File: config.mk
export PLATFORM = asap7
export DESIGN_NAME = reg_file_dump_ctrl
export DESIGN_NICKNAME = d
export VERILOG_FILES = /design/src/rtl/reg_file_dump_ctrl.sv
export SDC_FILE = /design/constraint.sdc
export NUM_CORES = 1
export LEC_CHECK = 0
export BUFFER_PORTS_ARGS = -buffer_cell BUFx2_ASAP7_75t_R
export CAP_MARGIN = 20
export CORE_UTILIZATION = 55
export CORNER = TC
export DETAILED_ROUTE_END_ITERATION = 6
export GPL_ROUTABILITY_DRIVEN = 0
export HOLD_SLACK_MARGIN = 10.0
export PLACE_DENSITY = 0.82
export SYNTH_ARGS = -nofsm -noshare
export SYNTH_HDL_FRONTEND = slang
export SYNTH_SLANG_ARGS = --single-unit
File: constraint.sdc
# times in ps, capacitances in fF
create_clock -name i_clk -period 310 [get_ports i_clk]
set_input_delay 15.5 -clock i_clk [delete_from_list [all_inputs] [get_ports i_clk]]
set_output_delay 15.5 -clock i_clk [all_outputs]
set_load 5 [all_outputs]
File: src/rtl/reg_file_dump_ctrl.sv
// Debug register-file dump sequencer: while the pipeline is halted, walks registers
// 0..NREGS-1 over read port 1 and streams each word MSB-byte-first on a valid/ready byte port.
module reg_file_dump_ctrl #(
  parameter int len   = 32,
  parameter int NB    = 5,
  parameter int NREGS = 32,
  parameter int NB_TX = 8
) (
  input  logic             i_clk,
  input  logic             i_rst,
  input  logic             i_start,
  input  logic             i_pipe_halted,
  output logic             o_rf_sel,
  output logic [NB-1:0]    o_rf_read_addr,
  input  logic [len-1:0]   i_rf_read_data,
  output logic [NB_TX-1:0] o_tx_data,
  output logic             o_tx_valid,
  input  logic             i_tx_ready,
  output logic             o_busy,
  output logic             o_done,
  output logic             o_abort
);

  localparam int NBYTES = len / NB_TX;
  localparam int BCW    = (NBYTES > 1) ? $clog2(NBYTES) : 1;

  typedef enum logic [2:0] {
    S_IDLE, S_WAIT_HALT, S_ADDR, S_LATCH, S_SEND, S_DONE
  } state_t;

  state_t           state_q, state_d;
  logic [NB-1:0]    idx_q, idx_d;
  logic [BCW-1:0]   bcnt_q, bcnt_d;
  logic [len-1:0]   shift_q, shift_d;
  logic             abort_q, abort_d;

  always_ff @(posedge i_clk) begin
    if (i_rst) begin
      state_q <= S_IDLE;
      idx_q   <= '0;
      bcnt_q  <= '0;
      shift_q <= '0;
      abort_q <= 1'b0;
    end else begin
      state_q <= state_d;
      idx_q   <= idx_d;
      bcnt_q  <= bcnt_d;
      shift_q <= shift_d;
      abort_q <= abort_d;
    end
  end

  always_comb begin
    state_d = state_q;
    idx_d   = idx_q;
    bcnt_d  = bcnt_q;
    shift_d = shift_q;
    abort_d = 1'b0;
    case (state_q)
      S_IDLE: begin
        if (i_start) begin
          state_d = S_WAIT_HALT;
          idx_d   = '0;
        end
      end
      S_WAIT_HALT: if (i_pipe_halted) state_d = S_ADDR;
      // Halt is only checked here, at a word boundary, so a word is never cut short.
      S_ADDR: begin
        if (!i_pipe_halted) begin
          state_d = S_IDLE;
          abort_d = 1'b1;
        end else begin
          state_d = S_LATCH;
        end
      end
      S_LATCH: begin
        shift_d = i_rf_read_data;
        bcnt_d  = '0;
        state_d = S_SEND;
      end
      S_SEND: begin
        if (i_tx_ready) begin
          shift_d = shift_q << NB_TX;
          bcnt_d  = bcnt_q + BCW'(1);
          if (bcnt_q == BCW'(NBYTES - 1)) begin
            if (idx_q == NB'(NREGS - 1)) begin
              state_d = S_DONE;
            end else begin
              idx_d   = idx_q + NB'(1);
              state_d = S_ADDR;
            end
          end
        end
      end
      S_DONE:  state_d = S_IDLE;
      default: state_d = S_IDLE;
    endcase
  end

  assign o_rf_sel       = (state_q == S_ADDR) || (state_q == S_LATCH) || (state_q == S_SEND);
  assign o_rf_read_addr = idx_q;
  assign o_tx_valid     = (state_q == S_SEND);
  assign o_tx_data      = (state_q == S_SEND) ? shift_q[len-1 -: NB_TX] : '0;
  assign o_busy         = (state_q != S_IDLE);
  assign o_done         = (state_q == S_DONE);
  assign o_abort        = abort_q;

endmodule

After elaboration in Yosys (flattened, before gate mapping)
Cells that the tools add are included.

storage, ports and cells
  word-level logic and storage cells = 48
  input port bits = 37
  bits in registers = 43
  output and inout bits = 18

cells by class
  bitwise gates (word level) = 1
  $add $sub $neg = 2
  muxes and demuxes = 18
  reduce and logical (&&, ||, !) cells = 10
  eq/ne operators = 12

operator list
  operator             number
  $pmux 32 s2          1
  $mux 32              1
  $mux 5               4
  $mux 3               5
  $pmux 3 s5           1
  $pmux 5 s2           1
  $mux 8               1
  $eq 3x2->1 const B   2
  $eq 3x3->1 const B   2
  $ne 2x2->1 const B   3
  $add 5x1->5 const B  1
  $eq 5x5->1 const B   1
  $reduce_and 5->1     1
  $mux 2               2
  $ne 2x1->1 const B   2
  $pmux 2 s2           1
  $reduce_and 4->1     1
  $reduce_bool 2->1    2
  $eq 3x1->1 const B   1
  $logic_not 3->1      1
  $reduce_bool 3->1    1
  $add 2x1->2 const B  1
  $eq 2x2->1 const B   1
  $logic_or 1x1->1     2
  other kinds (4)      4

Longest topological paths before layout
Gate-level depths: netlist (run 1).

  depth in word-level cells = 5
  gate-level depth with buffers = 8

Worst setup path after synthesis (run 1)
Ideal clock, no wire load.

  path kind = register to register
  start point = reg state_q[1]
  end point = reg shift_q[2]
  path slack = 44.1 ps
  path buffers = 2
  data arrival time = 250.5 ps
  required time = 294.6 ps
  clock period less this slack = 265.9 ps
  cell stages (with the launch flop) = 9
  path through = DFFHQNx1 AND2x4 NAND2x2 INVx4 BUFx12f AOI21x1 BUFx6f AO22x2 AND2x4

between the ends
  word-level cells in the longest chain between the ends = 3
  elaborated cells on any way between the ends = 6
  those cells by class = eq/ne: 3; mux: 1; reduce/logical: 2

RTL lines
  item                                                              RTL line  RTL
  start, declared                                                   31        state_t state_q, state_d;
  start signal, assigned                                            45        state_q <= state_d;
  $eq 3x3->1 *                                                      n/a
  named net o_tx_valid                                              17        output logic o_tx_valid,
  $ne 2x1->1 (no source line) or $reduce_bool 2->1 (tied branches)  n/a
  $reduce_and 2->1 (no source line)                                 n/a
  end signal, assigned                                              48        shift_q <= shift_d;
  end, declared                                                     34        logic [len-1:0] shift_q, shift_d;

Mark *: on every way through the listed nets, which the timed path passes. The rest lies on a longest branch.
A chain may end at the register's enable or synchronous reset.

Final worst setup path (run 1)
  start point = reg state_q[0]
  end point = out o_tx_data[4]

between the ends
  word-level cells in the longest chain between the ends = 2

RTL lines
  item           RTL line  RTL
  $eq 3x3->1     103       assign o_tx_data = (state_q == S_SEND) ? shift_q[len-1 -: NB_TX] : '0;
  $mux 8         103
  end, declared  16        output logic [NB_TX-1:0] o_tx_data,

No other way between the ends.

==> results.json, run 1 <==
{
  "cts_root_buf": "BUFx2",
  "fin_worst_skew_ps": 5.652,
  "cp-end-kind": "output port",
  "drt_first_pass_iters": 4,
  "max_freq_mhz": 3364,
  "numCtsBuffers": 5,
  "dpl.hpwl_um": 423.1,
  "grt_max_degree": 60,
  "period_needed_ps": 297.3,
  "ant_nets": 0,
  "portBuffers": 54,
  "coreArea_um2": 58.38,
  "area_delta_synth_final_pct": 27.02,
  "total_power_uw": 376.8,
  "async_reset_ff_share_pct": 0,
  "tritoncts": "built",
  "gr-total-overflow": 0,
  "whs_path_depth": 5,
  "die-area_um2": 96.02,
  "ios": 55,
  "die_x_um": 9.799,
  "path_max_fanout": 59,
  "rsz0062_at_grt": "false",
  "start_kind": "register",
  "synth_comb_area_leader": "compound AO/OA/AOI/OAI gates",
  "initial_core_util_pct": 57.32,
  "synth_area_um2": 33.46,
  "wire_per_inst_um": 1.648,
  "dp.cells": 336,
  "synth_compound_area_share_pct": 32.68,
  "ys.warnings.count": 1,
  "hold_path.class": "primary input to register",
  "tns_ps": 0,
  "yosysSeqAreaShare_pct": 37.47,
  "peakVddDrop_uv": 2600,
  "whs_ps": 15.86,
  "clock-sinks": 43,
  "synthCells": 238,
  "status": "complete, no violations",
  "syn-mean-instance-area_um2": 0.1406,
  "critical_path_class": "register to output port",
  "synth_xor_area_share_pct": 0,
  "p_leak_uw": 0.03774,
  "grt_pass1_vias": 2432,
  "clk_path_buf_depth": 2,
  "wl_um": 656,
  "reg2reg_depth": 7,
  "antenna_cells": 0,
  "ys_types": 31,
  "ys_ff_latch": 43,
  "drive_gt1_share_pct": 52.05,
  "setup-violations-final": 0,
  "slew_headroom_pct": 63.13,
  "rows": 28,
  "fin_nets": 378,
  "num_vias": 2565,
  "slew_viol_final": 0,
  "power_density_mw_per_mm2": 8865,
  "die_y_um": 9.799,
  "synthAdderAreaFrac_pct": 0,
  "grt_pass1_wl_um": 1055,
  "maxCapViolCount": 0,
  "clk_latency_ps": 55,
  "path_clk_slew_ps": 41,
  "tightest_slew_ps": 118.0,
  "viasPerCell": 6.445,
  "fin_crit_sh_pct": 95.90,
  "instances_no_fill": 398,
  "synth_simple_gate_area_share_pct": 20.74,
  "drc": 0,
  "htreeDepth": 2,
  "synthFlopType": "DFFHQNx1",
  "syn_nets": 275,
  "finalHoldViolCount": 0,
  "drt_iter0_markers": 100,
  "worstPathArrival_ps": 282,
  "grtUsageTotal_pct": 8.280,
  "required_ps": 295
}
area by class of cell:
| class | count | area (µm²) |
|---|---|---|
| clock inverter | 2 | 0.1458 |
| tap | 56 | 1.633 |
| clock buffer | 6 | 0.4374 |
| sequential | 43 | 12.58 |
| timing repair buffer | 114 | 8.690 |
| multi-input combinational | 153 | 17.88 |
| inverter | 24 | 1.137 |
| fill | 295 | 15.88 |
cells in the mapped netlist (all sizes together) (2+ instances only):
| library cell | n | share of area (%) |
|---|---|---|
| AND2 | 13 | 4.6 |
| AND3 | 5 | 1.3 |
| AND5 | 3 | 1.0 |
| AO21 | 11 | 2.9 |
| AO22 | 9 | 3.8 |
| AOI21 | 4 | 1.4 |
| AOI211 | 24 | 13 |
| AOI221 | 2 | 1.2 |
| BUF | 18 | 5.7 |
| DFFHQN | 43 | 37 |
| INV | 24 | 3.4 |
| NAND2 | 29 | 7.8 |
| NOR2 | 14 | 3.7 |
| OA21 | 2 | 0.61 |
| OA211 | 26 | 9.1 |
| OR3 | 3 | 0.78 |
| OR4 | 3 | 0.92 |
path summary, 6_finish.rpt:
kind,startpoint,endpoint,slack [ps]
max reg2reg,state_q[1],o_rf_read_addr[4],29
min,i_rf_read_data[31],shift_q[31],16
max,state_q[0],o_tx_data[4],13
min reg2reg,shift_q[18],shift_q[18],56
cell usage in the layout (no fill, tap or decap), types with 7 or more instances in the layout:
cell / count
DFFHQNx1: 40
BUFx2: 106
AO21x1: 10
BUFx3: 12
NOR2x1: 14
NAND2x1: 28
INVx1: 20
AOI211x1: 24
AND2x4: 7
OA211x2: 26
layer usage:
| metal | GRT usage, % | up-vias | share of wire, % | wire [µm] |
|---|---|---|---|---|
| M1 | - | 1052 | - | - |
| M2 | 18.34 | 1348 | 39 | 254 |
| M3 | 16.13 | 134 | 48 | 318 |
| M4 | 2.346 | 31 | 7.3 | 48 |
| M5 | 3.537 | 0 | 5.2 | 34 |
| M6 | 0 | 0 | 0 | 0 |
| M7 | 0 | - | 0 | 0 |
flip-flops by register name, summed over array words and instances (netlist names):
signal / flops
o_rf_read_addr: 5
shift_q: 32
state_q: 3
bcnt_q: 2
o_abort: 1
repair_timing:
action / in CTS / in global routing
hold buffers: 46 / 0
setup endpoints to repair: 8 / 8
pin swaps: 0 / 0
hold endpoints to repair: 37 / 0
setup buffers: 0 / 8
resized for setup: 2 / 3
worst max-delay path, stage by stage (launching register included):
cell and delay, ps:
DFFHQNx2 74, AND2x4 31, NAND2x2 16, BUFx10 34
NOR2x1 20, BUFx2 31
where the power goes:
part	switching [µW]	leakage [µW]	internal [µW]	total, µW
Combinational	53.0	0.0275	52.7	106
Sequential	9.66	0.00963	186	195
Clock	53.3	0.000563	22.4	75.7
kinds of logic after synthesis:
logic type	count (synthesis)
AOI/OAI and AO/OA	81
and+or+nand+nor	72
buffers and inverters	42
DFF	43
metrics by stage:
stage	utilization [%]	cell area (µm²)	setup WS (ps)
floorplan	-	33.46	44.14
global placement	64.69	37.76	36.10
detailed placement	64.69	37.76	34.12
CTS	71.50	41.74	0.5357
global route	72.80	42.50	0.4381
finish	72.80	42.50	12.71
Note: power is estimated with default switching activity, not from simulation.
==> inputs of run 2 (changes only) <==
==> constraint.sdc (replaced) <==
# times in ps, capacitances in fF
create_clock -name i_clk -period 310 [get_ports i_clk]
set_input_delay 15.5 -clock i_clk [delete_from_list [all_inputs] [get_ports i_clk]]
set_output_delay 15.5 -clock i_clk [all_outputs]
set_load 2 [all_outputs]
==> run 2 against run 1 <==
Sequential share of layout area barely moved. Count of clock-buffer cells in the layout did not move. Sequential power barely moved. Cell area barely moved. Critical path type unchanged. Maximum frequency fell by 2.4%. Total power fell by 0.73%. Hold slack got worse by 0.38 ps. Largest power group unchanged. Utilization barely moved. Die area did not move.
==> results.json, run 2 (synthesized netlist as in run 1, its figures left out) <==
{
  "p_leak_uw": 0.03760,
  "hold_path.class": "primary input to register",
  "hold_start": "i_rf_read_data[31]",
  "cts_root_buf": "BUFx2",
  "slew_headroom_pct": 59.65,
  "top_layer": "M5",
  "path_clk_slew_ps": 41,
  "whs_path_depth": 5,
  "layout_common_cells": "106 x BUFx2, 40 x DFFHQNx1, 28 x NAND2x1",
  "holdPathEnd": "shift_q[31]",
  "rr_endpoint": "shift_q[9]",
  "top_register": "shift_q",
  "status": "complete, no violations",
  "clk_path_buf_depth": 2,
  "final_common_cell": "BUFx2",
  "critPathSlowestCell": "DFFHQNx2",
  "setup-violations-final": 0,
  "antenna_cells": 0,
  "dr_wl_m3_um": 319,
  "largest_reg_flops": 32,
  "cp-end-kind": "output port",
  "clk_latency_ps": 55,
  "fin_worst_skew_ps": 5.351,
  "tightest_slew_ps": 129.1,
  "period_needed_ps": 304.7,
  "slew_viol_final": 0,
  "drive_gt1_share_pct": 52.05,
  "rows": 28,
  "fill_cells": 296,
  "wl_m4_um": 52,
  "clock-sinks": 43,
  "num_vias": 2608,
  "instances_no_fill": 398,
  "cpPeakStageDelay_ps": 75,
  "die-area_um2": 96.02,
  "portBuffers": 54,
  "grt_max_degree": 60,
  "worstPathArrival_ps": 289,
  "wire_per_inst_um": 1.653,
  "viasPerCell": 6.553,
  "maxCapViolCount": 0,
  "wl_um": 658,
  "coreArea_um2": 58.38,
  "drt_iter0_markers": 94,
  "ios": 55,
  "drc": 0,
  "m2_length_um": 251,
  "dp.cells": 336,
  "gr-total-overflow": 0,
  "numCtsBuffers": 5,
  "path_max_fanout": 59,
  "fin_nets": 378,
  "die_y_um": 9.799,
  "required_ps": 295,
  "max_freq_mhz": 3282,
  "grt_pass1_vias": 2428,
  "reg2reg_depth": 6,
  "area_delta_synth_final_pct": 26.93,
  "ant_nets": 0,
  "cp.buffers_inverters": 2,
  "fin_crit_sh_pct": 98.29,
  "crit_family": "flip-flops",
  "tritoncts": "built",
  "power_density_mw_per_mm2": 8806,
  "dpl.hpwl_um": 423.1,
  "critical_path_class": "register to output port",
  "grt_pass1_wl_um": 1053,
  "start_kind": "register",
  "finalHoldViolCount": 0,
  "htreeDepth": 2,
  "drt_first_pass_iters": 4,
  "crit_chain": "AND2x4, NAND2x2, BUFx8, NOR2x1, BUFx2",
  "die_x_um": 9.799,
  "initial_core_util_pct": 57.32,
  "r2r_start": "state_q[0]",
  "tns_ps": 0,
  "grtUsageTotal_pct": 8.274,
  "final_util_pct": 72.75,
  "r2r_setup_slack_ps": 23,
  "peakVddDrop_uv": 2608
}
[run 2: cell type report]
cell class | count | area (µm²) | area share [%]
Tap cell | 56 | 1.633 | 3.845
Inverter | 24 | 1.137 | 2.678
Timing Repair Buffer | 114 | 8.661 | 20.39
Multi-Input combinational cell | 153 | 17.88 | 42.09
Clock inverter | 2 | 0.1458 | 0.3433
Clock buffer | 6 | 0.4374 | 1.030
Sequential cell | 43 | 12.58 | 29.63
[run 2: how the worst max path moves through the flow]
| stage | from | endpoint | cells past startpoint |
|---|---|---|---|
| 6_report | state_q[0] | o_tx_data[4] | 5 |
| 5_1_grt | state_q[0] | o_tx_data[4] | 5 |
| 4_1_cts | state_q[1] | o_tx_data[4] | 5 |
| 3_5_place_dp | state_q[1] | shift_q[19] | 6 |
| 3_3_place_gp | state_q[2] | shift_q[19] | 6 |
| 2_1_floorplan | state_q[1] | shift_q[2] | 8 |
[run 2: stage by stage]
stage	power [µW]	setup slack, ps	instance area [µm²]	hold slack [ps]
detailed placement	287.4	34.12	37.76	54.44
global placement	286.1	36.10	37.76	54.09
finish	374.0	5.301	42.47	15.48
floorplan	272.7	45.89	33.46	31.58
CTS	365.8	1.340	41.70	14.04
global route	384.1	-1.518	42.47	13.66
[run 2: power by group]
group / internal (µW) / switching (µW) / total [µW]
registers: 186 / 9.68 / 195
clock network: 22.4 / 53.6 / 76.0
logic: 52.6 / 50.1 / 103
[run 2: per-layer routing]
layer  track usage, %  vias to the layer above
M7                  0                        -
M2              18.35                     1367
M3              16.10                      157
M4              2.346                       32
M5              3.537                        0
M6                  0                        0
M1                  -                     1052
[run 2: repair_timing]
| item | in CTS | in global routing |
|---|---|---|
| setup buffers | 0 | 8 |
| endpoints found under the hold margin | 37 | 0 |
| gates resized for setup | 0 | 4 |
| hold buffers | 46 | 0 |
| setup endpoints to repair | 0 | 8 |
[run 2: worst reg2reg max path, stage by stage, from the launching register on]
cell      delay (ps)
DFFHQNx2          75
AND2x4            31
NAND2x2           16
BUFx8             39
NAND2x1           53
OA211x2           43
AOI211x1          15
==> inputs of run 3 (changes only) <==
==> config.mk (replaced) <==
export PLATFORM = asap7
export DESIGN_NAME = reg_file_dump_ctrl
export DESIGN_NICKNAME = d
export VERILOG_FILES = /design/src/rtl/reg_file_dump_ctrl.sv
export SDC_FILE = /design/constraint.sdc
export NUM_CORES = 1
export LEC_CHECK = 0
export ABC_AREA = 1
export BUFFER_PORTS_ARGS = -buffer_cell BUFx2_ASAP7_75t_R
export CAP_MARGIN = 20
export CORE_UTILIZATION = 35
export CORNER = TC
export DETAILED_ROUTE_END_ITERATION = 6
export GPL_ROUTABILITY_DRIVEN = 0
export HOLD_SLACK_MARGIN = 15.0
export PLACE_DENSITY = 0.57
export SYNTH_ARGS = -nofsm -noshare
export SYNTH_HDL_FRONTEND = slang
export SYNTH_SLANG_ARGS = --single-unit
==> run 3 against run 2 <==
Largest power group unchanged. Critical endpoint is now shift_q[9]. Maximum frequency is 4.4% higher. Worst setup slack gained 13 ps. First-iteration DRC count is 48% lower. Flip-flop and latch count is the same.
==> results.json, run 3 <==
{
  "peakVddDrop_uv": 1786,
  "critPathSlowestCell": "DFFHQNx1",
  "p_leak_uw": 0.04162,
  "coreArea_um2": 96.58,
  "ant_nets": 0,
  "synth_compound_area_share_pct": 31.74,
  "numCtsBuffers": 5,
  "area_delta_synth_final_pct": 31.20,
  "synth_simple_gate_area_share_pct": 24.26,
  "tns_ps": 0,
  "total_power_uw": 331.2,
  "synth_top_area_share_pct": 35.73,
  "setup-violations-final": 0,
  "antenna_cells": 0,
  "status": "complete, no violations",
  "seqPwrFrac_pct": 54.2,
  "gr-total-overflow": 0,
  "ys_types": 23,
  "syn-mean-instance-area_um2": 0.1253,
  "r2r_start": "state_q[1]",
  "hold_start": "i_tx_ready",
  "portBuffers": 54,
  "grt_pass1_vias": 2562,
  "ys.warnings.count": 1,
  "path_max_fanout": 50,
  "synthAdderAreaFrac_pct": 0,
  "fill_cells": 560,
  "swShare_pct": 28.69,
  "die-area_um2": 144.3,
  "drt_iter0_markers": 49,
  "syn_nets": 317,
  "fin_nets": 439,
  "wire_per_inst_um": 1.316,
  "maxCapViolCount": 0,
  "synth_area_um2": 35.09,
  "multi_input_area_um2": 19.65,
  "clk_latency_ps": 55,
  "hold_path.class": "primary input to register",
  "yosysSeqAreaShare_pct": 35.73,
  "yosysMostFrequentCell": "NOR2x1",
  "path_common_cell": "INVx1",
  "holdPathEnd": "bcnt_q[0]",
  "initial_core_util_pct": 36.34,
  "synthFlopType": "DFFHQNx1",
  "dpl-instance-area_um2": 39.85,
  "grt_pass1_wl_um": 1109,
  "slew_headroom_pct": 60.57,
  "whs_path_depth": 4,
  "pre_cts_ws_ps": 19.36,
  "die_x_um": 12.01,
  "sequential_cell_area_um2": 12.55,
  "clk_path_buf_depth": 2,
  "wl_um": 625,
  "rr_endpoint": "shift_q[9]",
  "crit_chain": "BUFx3, INVx1, AND3x1, INVx1, NAND2x2, INVx4, AOI21x1, OA21x2",
  "async_reset_ff_share_pct": 0,
  "grt_max_degree": 51,
  "instances_no_fill": 475,
  "power_density_mw_per_mm2": 7193,
  "clock-sinks": 43,
  "synthCells": 280,
  "rows": 36,
  "fin_crit_sh_pct": 94.15,
  "drc": 0,
  "crit_family": "buffers and inverters",
  "cp-end-kind": "register",
  "dp.cells": 392,
  "top_register": "shift_q",
  "max_freq_mhz": 3426,
  "yosysTopAreaCell": "DFFHQNx1",
  "num_vias": 2613,
  "tightest_slew_ps": 126.2,
  "final_cell_area_um2": 46.04,
  "grtUsageTotal_pct": 5.610,
  "critical_path_class": "register to register",
  "viasPerCell": 5.501,
  "r2r_setup_slack_ps": 18,
  "drive_gt1_share_pct": 48.64,
  "drt_first_pass_iters": 3,
  "start_kind": "register",
  "cpPeakStageDelay_ps": 69,
  "dpl.hpwl_um": 457.9,
  "required_ps": 354,
  "worstPathArrival_ps": 335,
  "ys_ff_latch": 43,
  "ios": 55,
  "path_clk_slew_ps": 39,
  "power_frac_clock_pct": 23.1,
  "netlist_top_cells_area": "DFFHQNx1 36%, NOR2x1 12%, AOI21x1 11%, OA21x2 9.9%, AO21x1 7.7%",
  "slew_viol_final": 0,
  "switching_power_uw": 95.03,
  "internal-power_uw": 236.1,
  "fin_worst_skew_ps": 4.706,
  "cp.buffers_inverters": 4,
  "synth_comb_area_leader": "compound AO/OA/AOI/OAI gates",
  "synth_common_cells": "49 x NOR2x1, 43 x DFFHQNx1, 34 x OA21x2",
  "combPwrFrac_pct": 22.7,
  "htreeDepth": 2,
  "synth_xor_area_share_pct": 0,
  "finalHoldViolCount": 0,
  "period_needed_ps": 291.9,
  "rsz0062_at_grt": "false",
  "timing.final.ws_setup_ps": 18.14,
  "cts_root_buf": "BUFx2",
  "final_common_cell": "BUFx2",
  "tritoncts": "built",
  "largest_reg_flops": 32,
  "reg2reg_depth": 8,
  "layout_common_cells": "131 x BUFx2, 49 x NOR2x1, 42 x DFFHQNx1",
  "die_y_um": 12.01
}
run 3: cells by family after synthesis:
family	after synthesis
buffers and inverters	41
AOI/OAI and AO/OA	107
and+or+nand+nor	89
DFF	43
run 3: layout make-up:
class | count | area share [%]
Timing Repair Buffer | 135 | 22.07
Inverter | 21 | 2.153
Tap cell | 72 | 4.560
Sequential cell | 43 | 27.26
Clock inverter | 2 | 0.3167
Clock buffer | 6 | 0.9500
Multi-Input combinational cell | 196 | 42.69
run 3: layer usage:
| layer | routed length [µm] | track usage (%) |
|---|---|---|
| M2 | 286 | 13.35 |
| M3 | 276 | 10.39 |
| M4 | 37 | 1.765 |
| M5 | 25 | 2.020 |
| M6 | 0 | 0 |
| M7 | 0 | 0 |
run 3: worst max path at each step:
stage / from / endpoint / slack [ps] / cells past startpoint
after floorplan: state_q[1] / bcnt_q[1] / 26 / 9
after global placement: state_q[1] / bcnt_q[0] / 25 / 6
after detailed placement: state_q[1] / bcnt_q[0] / 19 / 6
after CTS: state_q[1] / o_tx_data[0] / 25 / 6
after global routing: state_q[1] / shift_q[23] / 13 / 8
final: state_q[1] / shift_q[9] / 18 / 8
run 3: power groups by stage:
| stage | clock [µW] | sequential [µW] | combinational [µW] |
|---|---|---|---|
| after floorplan | 0 | 187 | 47.5 |
| after global placement | 0 | 188 | 58.4 |
| after detailed placement | 0 | 188 | 58.5 |
| after CTS | 78.3 | 180 | 75.7 |
| after global routing | 82.5 | 180 | 79.7 |
| final | 76.5 | 180 | 75.2 |
run 3: repair_timing:
| action | in CTS | in global routing |
|---|---|---|
| endpoints found under the hold margin | 39 | 0 |
| setup buffers | 4 | 0 |
| setup endpoints to repair | 8 | 0 |
| resized for setup | 2 | 0 |
| hold buffers | 71 | 0 |
run 3: worst register-to-register path, stage by stage, from the launching register on:
cell	delay [ps]
DFFHQNx1	69
BUFx3	28
INVx1	14
AND3x1	30
INVx1	15
NAND2x2	19
INVx4	34
AOI21x1	45
OA21x2	25
run 3: through the flow:
step                utilization (%)  hold slack (ps)
detailed placement            41.26            46.42
CTS                           47.68            16.09
global placement              41.26            46.33
finish                        47.68            18.09
floorplan                         -            26.76
global route                  47.68            16.33
